## config.mk

```make
export PLATFORM = asap7
export DESIGN_NAME = cclk_driver
export DESIGN_NICKNAME = d
export VERILOG_FILES = /design/src/rtl/cclk_pkg.sv /design/src/rtl/cclk_tick_counter.sv /design/src/rtl/cclk_driver.sv
export SDC_FILE = /design/constraint.sdc
export NUM_CORES = 1
export LEC_CHECK = 0
export BUFFER_PORTS_ARGS = -buffer_cell BUFx2_ASAP7_75t_R
export CAP_MARGIN = 40
export CORE_MARGIN = 1
export CORE_UTILIZATION = 65
export CORNER = BC
export CTS_CLUSTER_DIAMETER = 50
export DETAILED_ROUTE_END_ITERATION = 10
export PLACE_DENSITY = 0.85
export SLEW_MARGIN = 30
export SYNTH_ARGS = -nofsm -noshare
export SYNTH_HDL_FRONTEND = slang
export SYNTH_SLANG_ARGS = --single-unit
```

## constraint.sdc

```tcl
# times in ps, capacitances in fF
create_clock -name clk -period 420 [get_ports clk]
set_input_delay 84 -clock clk [delete_from_list [all_inputs] [get_ports clk]]
set_output_delay 84 -clock clk [all_outputs]
set_load 5 [all_outputs]
```

## src/rtl/cclk_pkg.sv

```systemverilog
// Shared types and default timing constants for the cclk readiness driver
// and the matching cclk detector.
package cclk_pkg;

   typedef enum logic [1:0] {
      IDLE  = 2'd0,
      LOW   = 2'd1,
      PULSE = 2'd2,
      HIGH  = 2'd3
   } cclk_state_t;

   function automatic int calc_half_period(input int clk_freq, input int cclk_freq);
      return clk_freq / (2 * cclk_freq);
   endfunction

   function automatic int calc_low_cycles(input int clk_freq);
      return clk_freq / 5000;
   endfunction

   function automatic int max_int(input int a, input int b);
      return (a > b) ? a : b;
   endfunction

   localparam int DEF_CLK_FREQ    = 50000000;
   localparam int DEF_CCLK_FREQ   = 1000000;
   localparam int DEF_HALF_PERIOD = calc_half_period(DEF_CLK_FREQ, DEF_CCLK_FREQ);
   localparam int DEF_LOW_CYCLES  = calc_low_cycles(DEF_CLK_FREQ);

endpackage

```

## src/rtl/cclk_tick_counter.sv

```systemverilog
// Saturating up-counter with synchronous clear and a terminal-count flag
// that goes high when the count equals a run-time selectable last value.
module cclk_tick_counter #(
   parameter int W = 4
) (
   input  logic         clk,
   input  logic         rst_n,
   input  logic         load,
   input  logic         en,
   input  logic [W-1:0] last,
   output logic         tc
);

   logic [W-1:0] count_r;
   logic         tc_s;

   assign tc_s = (count_r == last);
   assign tc   = tc_s;

   // Count register: clear on load, advance while enabled, hold at terminal count.
   always_ff @(posedge clk or negedge rst_n) begin
      if (!rst_n) begin
         count_r <= '0;
      end else if (load) begin
         count_r <= '0;
      end else if (en && !tc_s) begin
         count_r <= count_r + W'(1);
      end else begin
         count_r <= count_r;
      end
   end

endmodule

```

## src/rtl/cclk_driver.sv

```systemverilog
// Host-side cclk driver: holds cclk low for a settle time, emits a burst of
// configuration pulses, then holds cclk high as the ready indication.
module cclk_driver
   import cclk_pkg::*;
#(
   parameter int CLK_FREQ    = DEF_CLK_FREQ,
   parameter int CCLK_FREQ   = DEF_CCLK_FREQ,
   parameter int HALF_PERIOD = calc_half_period(CLK_FREQ, CCLK_FREQ),
   parameter int LOW_CYCLES  = calc_low_cycles(CLK_FREQ),
   parameter int PULSE_COUNT = 8
) (
   input  logic clk,
   input  logic rst_n,
   input  logic enable,
   input  logic reconfig,
   output logic cclk,
   output logic ready,
   output logic busy
);

   localparam int CYC_W = $clog2(max_int(LOW_CYCLES, HALF_PERIOD) + 1);
   localparam int PLS_W = max_int(1, $clog2(PULSE_COUNT + 1));

   localparam logic [CYC_W-1:0] LOW_LAST = CYC_W'(LOW_CYCLES - 1);
   localparam logic [CYC_W-1:0] HP_LAST  = CYC_W'(HALF_PERIOD - 1);
   localparam logic [PLS_W-1:0] PLS_LAST = (PULSE_COUNT > 0) ? PLS_W'(PULSE_COUNT - 1) : '0;
   localparam bit               NO_BURST = (PULSE_COUNT == 0);

   localparam logic [1:0] ST_IDLE  = IDLE;
   localparam logic [1:0] ST_LOW   = LOW;
   localparam logic [1:0] ST_PULSE = PULSE;
   localparam logic [1:0] ST_HIGH  = HIGH;

   logic [1:0]       state_r;
   logic [1:0]       state_nxt_s;
   logic             cclk_r;
   logic             cclk_nxt_s;
   logic             ready_r;
   logic             busy_r;
   logic             cyc_load_s;
   logic             cyc_en_s;
   logic             cyc_tc_s;
   logic [CYC_W-1:0] cyc_last_s;
   logic             pls_load_s;
   logic             pls_en_s;
   logic             pls_tc_s;

   cclk_tick_counter #(.W(CYC_W)) u_cyc_cnt (
      .clk   (clk),
      .rst_n (rst_n),
      .load  (cyc_load_s),
      .en    (cyc_en_s),
      .last  (cyc_last_s),
      .tc    (cyc_tc_s)
   );

   cclk_tick_counter #(.W(PLS_W)) u_pls_cnt (
      .clk   (clk),
      .rst_n (rst_n),
      .load  (pls_load_s),
      .en    (pls_en_s),
      .last  (PLS_LAST),
      .tc    (pls_tc_s)
   );

   // Next-state, next-cclk and counter control; enable=0 outranks reconfig.
   always_comb begin
      state_nxt_s = state_r;
      cclk_nxt_s  = cclk_r;
      cyc_load_s  = 1'b0;
      cyc_en_s    = 1'b0;
      cyc_last_s  = LOW_LAST;
      pls_load_s  = 1'b0;
      pls_en_s    = 1'b0;
      if (!enable) begin
         state_nxt_s = ST_IDLE;
         cclk_nxt_s  = 1'b0;
         cyc_load_s  = 1'b1;
         pls_load_s  = 1'b1;
      end else if (reconfig || (state_r == ST_IDLE)) begin
         state_nxt_s = ST_LOW;
         cclk_nxt_s  = 1'b0;
         cyc_load_s  = 1'b1;
         pls_load_s  = 1'b1;
      end else begin
         case (state_r)
            ST_LOW: begin
               if (cyc_tc_s) begin
                  cyc_load_s  = 1'b1;
                  cclk_nxt_s  = 1'b1;
                  state_nxt_s = NO_BURST ? ST_HIGH : ST_PULSE;
               end else begin
                  cyc_en_s = 1'b1;
               end
            end
            ST_PULSE: begin
               cyc_last_s = HP_LAST;
               if (cyc_tc_s) begin
                  cyc_load_s = 1'b1;
                  if (cclk_r) begin
                     cclk_nxt_s = 1'b0;
                  end else begin
                     // End of a low half closes one full period.
                     pls_en_s   = 1'b1;
                     cclk_nxt_s = 1'b1;
                     if (pls_tc_s) begin
                        state_nxt_s = ST_HIGH;
                     end else begin
                        state_nxt_s = ST_PULSE;
                     end
                  end
               end else begin
                  cyc_en_s = 1'b1;
               end
            end
            ST_HIGH: begin
               cclk_nxt_s = 1'b1;
            end
            default: begin
               state_nxt_s = ST_IDLE;
               cclk_nxt_s  = 1'b0;
               cyc_load_s  = 1'b1;
               pls_load_s  = 1'b1;
            end
         endcase
      end
   end

   // State and registered outputs, all decoded from the next state.
   always_ff @(posedge clk or negedge rst_n) begin
      if (!rst_n) begin
         state_r <= ST_IDLE;
         cclk_r  <= 1'b0;
         ready_r <= 1'b0;
         busy_r  <= 1'b0;
      end else begin
         state_r <= state_nxt_s;
         cclk_r  <= cclk_nxt_s;
         ready_r <= (state_nxt_s == ST_HIGH);
         busy_r  <= (state_nxt_s == ST_LOW) || (state_nxt_s == ST_PULSE);
      end
   end

   assign cclk  = cclk_r;
   assign ready = ready_r;
   assign busy  = busy_r;

endmodule

```

# == Word-level counts from Yosys, hierarchy flattened ==
# Cells that the tools add are included.
# totals
register_bits,23
input_bits,4
output_inout_bits,3
word_cells,65
# op_classes
addsub,2
n_eq_ne,10
muxes,35
n_reduce_logical,12
# ops
cell,n
$mux 14,5
$mux 1,20
$add 14x1->14 const B,1
$eq 14x14->1,1
$mux 2,5
$eq 2x2->1 const B,4
$mux 4,2
$ne 4x3->1 const B,2
$pmux 2 s3,1
$add 4x1->4 const B,1
$eq 2x1->1 const B,2
$eq 4x3->1 const B,1
$reduce_bool 2->1,2
$pmux 1 s3,1
$reduce_or 3->1,1
$logic_and 1x1->1,2
$logic_not 1->1,2
$logic_not 2->1,1
$logic_or 1x1->1,2
$pmux 1 s2,1
$reduce_and 2->1,1
$reduce_or 2->1,1

# == Logic depth before layout (Yosys ltp) ==
# Gate-level depths: netlist of run 1.
# depth
depth_word,12
depth_mapped,8
ltp_nobuf,7

# == By module ==
# A second synthesis of run 1 with hierarchy kept.
# unflattened
hier_cells,194
hier_area_um2,26.244
# modules_own_cells
module,n_inst,cells_each,area_each_um2,seq_area_each_um2
cclk_tick_counter (u_cyc_cnt),1,127,17.496,5.307
cclk_driver,1,37,4.724,1.895
cclk_tick_counter (u_pls_cnt),1,30,4.024,1.516

# == Worst setup path before layout of run 1 ==
# Ideal clock, no wire load.
# synth_path
path_type,input -> register
start,input port enable
end,register u_cyc_cnt.count_r[9]
setup_time_ps,14.6
t_arrival_ps,209.0
t_required_ps,405.4
path_slack_ps,196.4
path_stages,7
path_buffers,1
cell_sequence,INVx1 > OR4x1 > AND4x1 > NOR3x2 > BUFx6f > AND5x1 > AO21x2
# synth_between
elab_chain_cells,8
elab_cells_between_ends,14
classes_between,1 x eq/ne; 10 x mux; 3 x reduce/logical
# synth_lines
element,line_no,text
start: declaration,cclk_driver.sv:14,"input logic enable,"
$mux 14,cclk_driver.sv:75,if (!enable) begin
$eq 14x14->1,cclk_tick_counter.sv:17,assign tc_s = (count_r == last);
$mux 1,"cclk_driver.sv:88, cclk_driver.sv:98",
$mux 1,n/a,
$mux 1,cclk_driver.sv:80,end else if (reconfig || (state_r == ST_IDLE)) begin
$mux 1,cclk_driver.sv:75,
$logic_and 1x1->1,cclk_tick_counter.sv:26,end else if (en && !tc_s) begin
$reduce_bool 2->1 (no line),n/a,
end signal: assignment,cclk_tick_counter.sv:27,count_r <= count_r + W'(1);
end signal: assignment,cclk_tick_counter.sv:29,count_r <= count_r;
end: declaration,cclk_tick_counter.sv:14,logic [W-1:0] count_r;
# Parallel ways exist; a longest one is shown, timed or not.
# A chain may end at the register's enable or synchronous reset.

# == Worst setup path after layout of run 1 ==
# layout_path
start,register u_cyc_cnt.count_r[0]
end,register u_cyc_cnt.count_r[5]
# layout_between
elab_chain_cells,7
elab_cells_between_ends,15
classes_between,1 x add/sub; 1 x eq/ne; 10 x mux; 3 x reduce/logical
# layout_lines
element
"parallel branches: the longest is 7 deep, another holds $add 14x1->14"
# Several ways; the timed one is not identified. The select of a mux whose other input is x is not followed.

==> results.toml, run 1 <==
[global_routing]
grt_max_degree = 24
grt_pass1_wl_um = 633
grtUsageTotal_pct = 8.09
grt-ovfl-total = 0
grt_pass1_vias = 1475

[yosys]
ys_seq_area_share_pct = 40.7
synthArstFlopShare_pct = 100
yosysTopAreaCellShare_pct = 40.7
synth_area_um2 = 21.4
ys.flop_type = "DFFASRHQNx1"
synth.ff_latch_count = 23
yosys.area.top_type = "DFFASRHQNx1"
yosysWarnings = 1
synthCells = 157
post_synth.cell_area_avg_um2 = 0.136
synthTopCellsByArea = "DFFASRHQNx1 (41%), AO21x1 (6.5%), OR3x1 (4.9%)"
synth.distinct_cells = 35

[hold_path]
hold_path_class = "reg -> reg"

[placement]
dpl_cell_area_um2 = 23.3
dp_hpwl_um = 282
globalplace.congestion = 0.502
io_buffers = 6
dp_cells = 219

[sta]
tns_ps = 0
setup_viol = 0
period_share_pct = 60.1
fin_worst_skew_ps = 3.74
max_freq_ghz = 3.96
relSlewSlack_pct = 76.5
drv_slew = 0
hold_violations = 0
tightest_slew_ps = 75.3
grt_setup_unrepaired = "no"
fin_crit_ps = 252

[route]
m3_length_um = 199
drtIter0Drc = 35
wire_per_inst_um = 1.64
wl_m4_um = 42
dr.pass1.iters = 3
routed_wl_um = 366
num_vias = 1566
via_per_inst = 7.02
drt-m2-wl_um = 119
drc_errors = 0
route.antenna.remaining_nets = 0

[worst_setup_path]
critPathArrivalTime_ps = 285
cp.required_ps = 452
crit_chain = "OR3x2 -> NOR2x1 -> AND4x1 -> NOR3x2 -> OA211x2 -> AO221x1"
path_delay_family = "simple AND/OR/NAND/NOR gates"
cp-endpoint = "u_cyc_cnt.count_r[5]"
critical_path.startpoint = "u_cyc_cnt.count_r[0]"
cpPeakStageDelay_ps = 66
critical_path_depth = 6
r2r_setup_slack_ps = 168
start_kind = "flop"
r2r_end = "u_cyc_cnt.count_r[5]"
endpoint_kind = "flop"
worstReg2RegStart = "u_cyc_cnt.count_r[0]"
critPathKind = "reg -> reg"
crit_buf_inv = 0
reg2reg_depth = 6
slowest_stage = "DFFASRHQNx1"
critPathMaxFanout = 21

[die]
die-area_um2 = 59.9
core_um2 = 30.6
io_pins = 7
rows = 20
die_w_um = 7.74
fp.dieH_um = 7.74
start_util_pct = 69.9

[clock_network]
path_clk_slew_ps = 29
clkLatencyLatePin_ps = 36
root_buffer = "BUFx2"
cts_resized = 0
cts_setup_buffers = 0
cts.htree.levels = 1
ctsHoldBuffers = 0
cts_sinks = 23
numCtsBuffers = 3
cts_tree = "done"
clockBufferDepth = 2

[power_and_ir_drop]
static-leakage-power_nw = 10.7
powerDensity_nw_per_um2 = 4160
ir_drop_v = 0.00294

[cells_and_area]
n_antenna_cell = 0
instances_no_fill = 223
fin_util_pct = 77.0
final_cell_mix = "INVx1 (23), DFFASRHQNx1 (23), TIEHIx1 (23)"
finalInstanceArea_um2 = 23.6
syn2layout_area_growth_pct = 10.2
nNetsFinal = 188
drive_gt1_share_pct = 20.2

[job]
drv_cap = 0

[run_status]
status = "finished clean"
-- report_power, final --
group,switching [mW],internal [mW],leakage [nW]
sequential,0.000959,0.0470,2.33
combinational,0.00869,0.00395,8.25
clock,0.0248,0.0128,0.174
-- stage by stage --
stage / hold slack [ps] / power, mW / setup WS (ps)
global route: 44.6 / 0.102 / 162
global placement: 41.6 / 0.0618 / 152
detailed placement: 42.8 / 0.0620 / 148
floorplan: 40.2 / 0.0596 / 196
finish: 44.1 / 0.0982 / 168
CTS: 43.4 / 0.0982 / 171
-- per-layer routing --
| metal | global-route usage, % | vias up | share of wire (%) |
|---|---|---|---|
| M5 | 2.07 | 0 | 1.4 |
| M2 | 17.4 | 855 | 33 |
| M7 | 0 | - | 0 |
| M1 | - | 592 | - |
| M4 | 1.61 | 6 | 11 |
| M6 | 0 | 0 | 0 |
| M3 | 18.1 | 113 | 54 |
-- how the worst min path moves through the flow --
stage                    startpoint                   end  cells after the start
5_1_grt        u_pls_cnt.count_r[2]  u_pls_cnt.count_r[2]                      1
3_3_place_gp   u_pls_cnt.count_r[2]  u_pls_cnt.count_r[2]                      1
4_1_cts        u_pls_cnt.count_r[2]  u_pls_cnt.count_r[2]                      1
6_report       u_pls_cnt.count_r[2]  u_pls_cnt.count_r[2]                      1
2_1_floorplan  u_pls_cnt.count_r[2]  u_pls_cnt.count_r[2]                      1
3_5_place_dp   u_pls_cnt.count_r[2]  u_pls_cnt.count_r[2]                      1
-- cell usage after synthesis (3+ instances only) --
| cell type | instances |
|---|---|
| DFFASRHQNx1 | 23 |
| INVx1 | 23 |
| AO21x1 | 16 |
| OR3x1 | 12 |
| AND3x1 | 8 |
| NOR2x1 | 7 |
| AND4x1 | 6 |
| OA211x2 | 5 |
| OR4x1 | 5 |
| AND2x2 | 4 |
| OA21x2 | 4 |
| OAI21x1 | 4 |
| OR2x2 | 4 |
| AO32x1 | 3 |
| AOI211x1 | 3 |
| AOI21x1 | 3 |
| BUFx6f | 3 |
-- state kept, by name, summed over array words and instances (netlist names) --
| signal | flops |
|---|---|
| state_r | 2 |
| ready | 1 |
| cclk | 1 |
| busy | 1 |
| u_pls_cnt.count_r | 4 |
| u_cyc_cnt.count_r | 14 |
-- cells by family after synthesis --
| kind of cell | after synthesis | synth area share, % |
|---|---|---|
| xor gates and xnor gates | 1 | 0.749 |
| DFF | 23 | 40.7 |
| buffers and inverters | 30 | 8.11 |
| and+or+nand+nor | 58 | 26.8 |
| AOI/OAI and AO/OA | 44 | 23.4 |
| other | 1 | 0.204 |
-- area by class of cell --
type                            count  area (um^2)
Clock buffer                        4        0.292
Fill cell                         158         7.03
Inverter                           24         1.06
Multi-Input combinational cell    103         10.9
Sequential cell                    23         8.72
Tap cell                           40         1.17
Tie cell                           23         1.01
Timing Repair Buffer                6        0.437
-- worst register-to-register path: stages, from the launching register on --
cell	delay (ps)
DFFASRHQNx1	66
OR3x2	43
NOR2x1	11
AND4x1	34
NOR3x2	33
OA211x2	40
AO221x1	22
Power figures use the tool's default switching activity.
==> run 2, diff against run 1 <==
CORE_UTILIZATION = 61   (was 65)
PLACE_DENSITY = 0.81   (was 0.85)
clock period = 250 ps   (was 420 ps; I/O delays follow)
==> results.toml, run 2 (synthesis gave the netlist of run 1 again) <==
[run_status]
status = "finished clean"

[job]
drv_cap = 0

[worst_setup_path]
critPathArrivalTime_ps = 268
start_kind = "flop"
crit_buf_inv = 2
endpoint_kind = "flop"
path_delay_family = "simple AND/OR/NAND/NOR gates"
critPathKind = "reg -> reg"
critPathMaxFanout = 10
cp.required_ps = 284
slowest_stage = "DFFASRHQNx1"
cpPeakStageDelay_ps = 62
crit_chain = "INVx1 -> AND4x1 -> AND4x2 -> NOR3x2 -> BUFx3 -> AO21x1 -> AO21x2"

[sta]
fin_worst_skew_ps = 3.97
hold_violations = 0
grt_setup_unrepaired = "no"
setup_ws_ps = 16.2
max_freq_ghz = 4.28
drv_slew = 0
tns_ps = 0
period_share_pct = 93.5
fin_crit_ps = 234
relSlewSlack_pct = 77.4
tightest_slew_ps = 72.3
setup_viol = 0

[cells_and_area]
multi_input_area_um2 = 10.9
syn2layout_area_growth_pct = 14.1
fin_util_pct = 73.2
instances_no_fill = 232
reg_top3 = "u_cyc_cnt.count_r: 14 flops, u_pls_cnt.count_r: 4 flops, state_r: 2 flops"
final_cell_mix = "INVx1 (23), DFFASRHQNx1 (23), TIEHIx1 (23)"
drive_gt1_share_pct = 23.2
top_register = "u_cyc_cnt.count_r"
nNetsFinal = 195
n_antenna_cell = 0
n_fill_cell = 177
seqCellArea_um2 = 8.72
largest_reg_flops = 14

[die]
fp.dieH_um = 7.92
die-area_um2 = 62.8
io_pins = 7
die_w_um = 7.92
rows = 21
core_um2 = 33.4
start_util_pct = 64.1

[clock_network]
path_clk_slew_ps = 31
cts.htree.levels = 1
clockBufferDepth = 2
cts_resized = 0
cts_sinks = 23
numCtsBuffers = 3
cts_setup_buffers = 0
clkLatencyLatePin_ps = 37
root_buffer = "BUFx2"
ctsHoldBuffers = 0
cts_tree = "done"

[route]
drt-m2-wl_um = 130
wire_per_inst_um = 1.60
m3_length_um = 203
routed_wl_um = 372
wl_m4_um = 33
route.antenna.remaining_nets = 0
drc_errors = 0
drtIter0Drc = 19
num_vias = 1584
dr.pass1.iters = 2
via_per_inst = 6.83

[power_and_ir_drop]
power_uw = 190
static-leakage-power_nw = 11.8
powerDensity_nw_per_um2 = 7770
ir_drop_v = 0.00645

[placement]
dp_slack_ps = 22.6
globalplace.congestion = 0.497
io_buffers = 6
dp_cells = 228
dp_hpwl_um = 285

[global_routing]
grt_pass1_vias = 1452
grtUsageTotal_pct = 7.97
grt_max_degree = 24
grt_pass1_wl_um = 629
grt-ovfl-total = 0

[hold_path]
hold_path_class = "in -> async"
[run 2: cell count changes in the layout (fill, tap and decap cells not counted)]
cell,change
BUFx12,+1
BUFx2,-1
BUFx3,+7
[run 2: path summary, 6_finish.rpt]
kind                       depth (start not counted)  slack, ps                    to                 start
max                                                7         16  u_cyc_cnt.count_r[9]            state_r[1]
min                                                1         19                  cclk                 rst_n
max reg2reg                                        7         16  u_cyc_cnt.count_r[9]            state_r[1]
min reg2reg                                        1         43  u_pls_cnt.count_r[2]  u_pls_cnt.count_r[2]
max in group asynchronous                          1        213  u_cyc_cnt.count_r[9]                 rst_n
min in group clk                                   2         25            state_r[0]                enable
[run 2: area by class of cell]
class | count | area share, %
repair buffers | 13 | 4.30
clock buffers | 4 | 1.85
well taps | 42 | 5.01
multi-input cells | 103 | 44.7
flip-flops and latches | 23 | 35.7
tie cells | 23 | 4.12
inverters | 24 | 4.36
[run 2: worst reg2reg max path, stage by stage, from the launching register on]
cell and delay [ps]:
DFFASRHQNx1 62, INVx1 23, AND4x1 32, AND4x2 35
NOR3x2 21, BUFx3 24, AO21x1 18, AO21x2 17
[run 2: report_power, final]
group | switching [mW] | leakage [nW] | internal (mW)
Sequential | 0.00108 | 2.33 | 0.0789
Combinational | 0.0154 | 9.16 | 0.00752
Clock | 0.0434 | 0.359 | 0.0435
Total | 0.0599 | 11.8 | 0.130
[run 2: routing by layer]
metal,track usage [%],share of wire (%)
M6,0,0
M2,17.4,35
M4,1.58,8.9
M5,1.71,1.1
M7,0,0
M3,17.9,55
[run 2: metrics by stage]
step | cell area, um^2 | hold WS [ps]
global placement | 24.0 | 41.6
detailed placement | 24.0 | 43.2
floorplan | 22.4 | 33.1
global route | 24.4 | 20.2
finish | 24.4 | 18.9
CTS | 24.4 | 20.4
==> run 3, diff against run 2 <==
CORE_ASPECT_RATIO = 1.5   (was not set)
==> results.toml, run 3 (synthesis gave the netlist of run 1 again) <==
[clock_network]
path_clk_slew_ps = 28
clkLatencyLatePin_ps = 36
cts.htree.levels = 1
cts_sinks = 23
clockBufferDepth = 2
root_buffer = "BUFx2"
cts_setup_buffers = 0
cts_tree = "done"
ctsHoldBuffers = 0
cts_resized = 0
numCtsBuffers = 3

[die]
core_um2 = 33.7
rows = 26
die_w_um = 6.84
io_pins = 7
die-area_um2 = 63.3
fp.dieH_um = 9.25
start_util_pct = 63.4

[cells_and_area]
n_antenna_cell = 0
instances_no_fill = 242
drive_gt1_share_pct = 23.2
final_cell_mix = "INVx1 (23), DFFASRHQNx1 (23), TIEHIx1 (23)"
syn2layout_area_growth_pct = 14.7
fin_util_pct = 72.8
top_register = "u_cyc_cnt.count_r"
reg_top3 = "u_cyc_cnt.count_r: 14 flops, u_pls_cnt.count_r: 4 flops, state_r: 2 flops"
nNetsFinal = 195
largest_reg_flops = 14
n_fill_cell = 193

[sta]
tightest_slew_ps = 77.2
tns_ps = 0
hold_violations = 0
relSlewSlack_pct = 75.9
fin_worst_skew_ps = 3.28
drv_slew = 0
setup_viol = 0
fin_crit_ps = 237
max_freq_ghz = 4.23
grt_setup_unrepaired = "no"
period_share_pct = 94.6
holdWs_ps = 20.4

[global_routing]
grt-ovfl-total = 0
grt_pass1_vias = 1484
grt_pass1_wl_um = 650
grt_max_degree = 24
grtUsageTotal_pct = 8.10

[placement]
io_buffers = 6
globalplace.congestion = 0.540
dp_hpwl_um = 296
dp_cells = 238

[worst_setup_path]
path_delay_family = "simple AND/OR/NAND/NOR gates"
critPathArrivalTime_ps = 272
slowest_stage = "DFFASRHQNx1"
crit_buf_inv = 2
endpoint_kind = "flop"
critPathKind = "reg -> reg"
crit_chain = "INVx1 -> AND4x1 -> AND4x2 -> NOR3x2 -> BUFx3 -> AND3x1 -> AO221x1"
cpPeakStageDelay_ps = 61
critPathMaxFanout = 15
start_kind = "flop"
cp.required_ps = 286

[route]
m3_length_um = 229
route.antenna.remaining_nets = 0
via_per_inst = 6.53
drt-m2-wl_um = 121
dr.pass1.iters = 3
wl_m4_um = 25
wire_per_inst_um = 1.59
drtIter0Drc = 24
routed_wl_um = 384
num_vias = 1580
drc_errors = 0

[run_status]
status = "finished clean"

[hold_path]
hold_path_class = "in -> async"

[job]
drv_cap = 0

[power_and_ir_drop]
static-leakage-power_nw = 11.7
power_uw = 166
ir_drop_v = 0.00286
powerDensity_nw_per_um2 = 6750
==> run 3: cell types whose count changed in the layout (fill, tap and decap cells not counted) <==
cell | before | now
BUFx12 | 1 | 0
BUFx2 | 9 | 10
==> run 3: power breakdown <==
group	total [mW]	switching, mW	internal, mW
Sequential	0.0800	0.00109	0.0789
Clock	0.0630	0.0415	0.0215
Combinational	0.0226	0.0154	0.00724
Total	0.166	0.0580	0.108
==> run 3: stage by stage <==
stage / area [um^2] / worst slack (ps)
floorplan: 22.4 / 38.1
global placement: 24.3 / 21.6
detailed placement: 24.3 / 18.7
CTS: 24.6 / 17.1
global route: 24.6 / 10.4
finish: 24.6 / 13.4
==> run 3: final cells by class <==
type / instances / area (um^2) / share of cell area (%)
tie: 23 / 1.01 / 4.10
inverter: 24 / 1.06 / 4.33
sequential: 23 / 8.72 / 35.5
tap: 52 / 1.52 / 6.18
timing repair buffer: 13 / 1.05 / 4.28
multi-input combinational: 103 / 10.9 / 44.4
clock buffer: 4 / 0.292 / 1.19
==> run 3: worst paths after layout <==
path / start / to / slack [ps] / cells past startpoint
setup reg to reg: state_r[1] / u_cyc_cnt.count_r[7] / 13 / 7
max in group asynchronous: rst_n / u_cyc_cnt.count_r[5] / 212 / 1
hold / removal: rst_n / u_pls_cnt.count_r[2] / 20 / 1
hold reg to reg: u_pls_cnt.count_r[2] / u_pls_cnt.count_r[2] / 43 / 1
min in group clk: enable / state_r[0] / 27 / 2
setup / recovery: state_r[1] / u_cyc_cnt.count_r[7] / 13 / 7
==> run 3: per-layer routing <==
metal / track usage, % / up-vias / share of wire (%)
M1: - / 606 / -
M4: 1.19 / 8 / 6.5
M2: 16.8 / 891 / 32
M5: 2.34 / 0 / 2.1
M3: 18.4 / 75 / 60
M7: 0 / - / 0
M6: 0 / 0 / 0
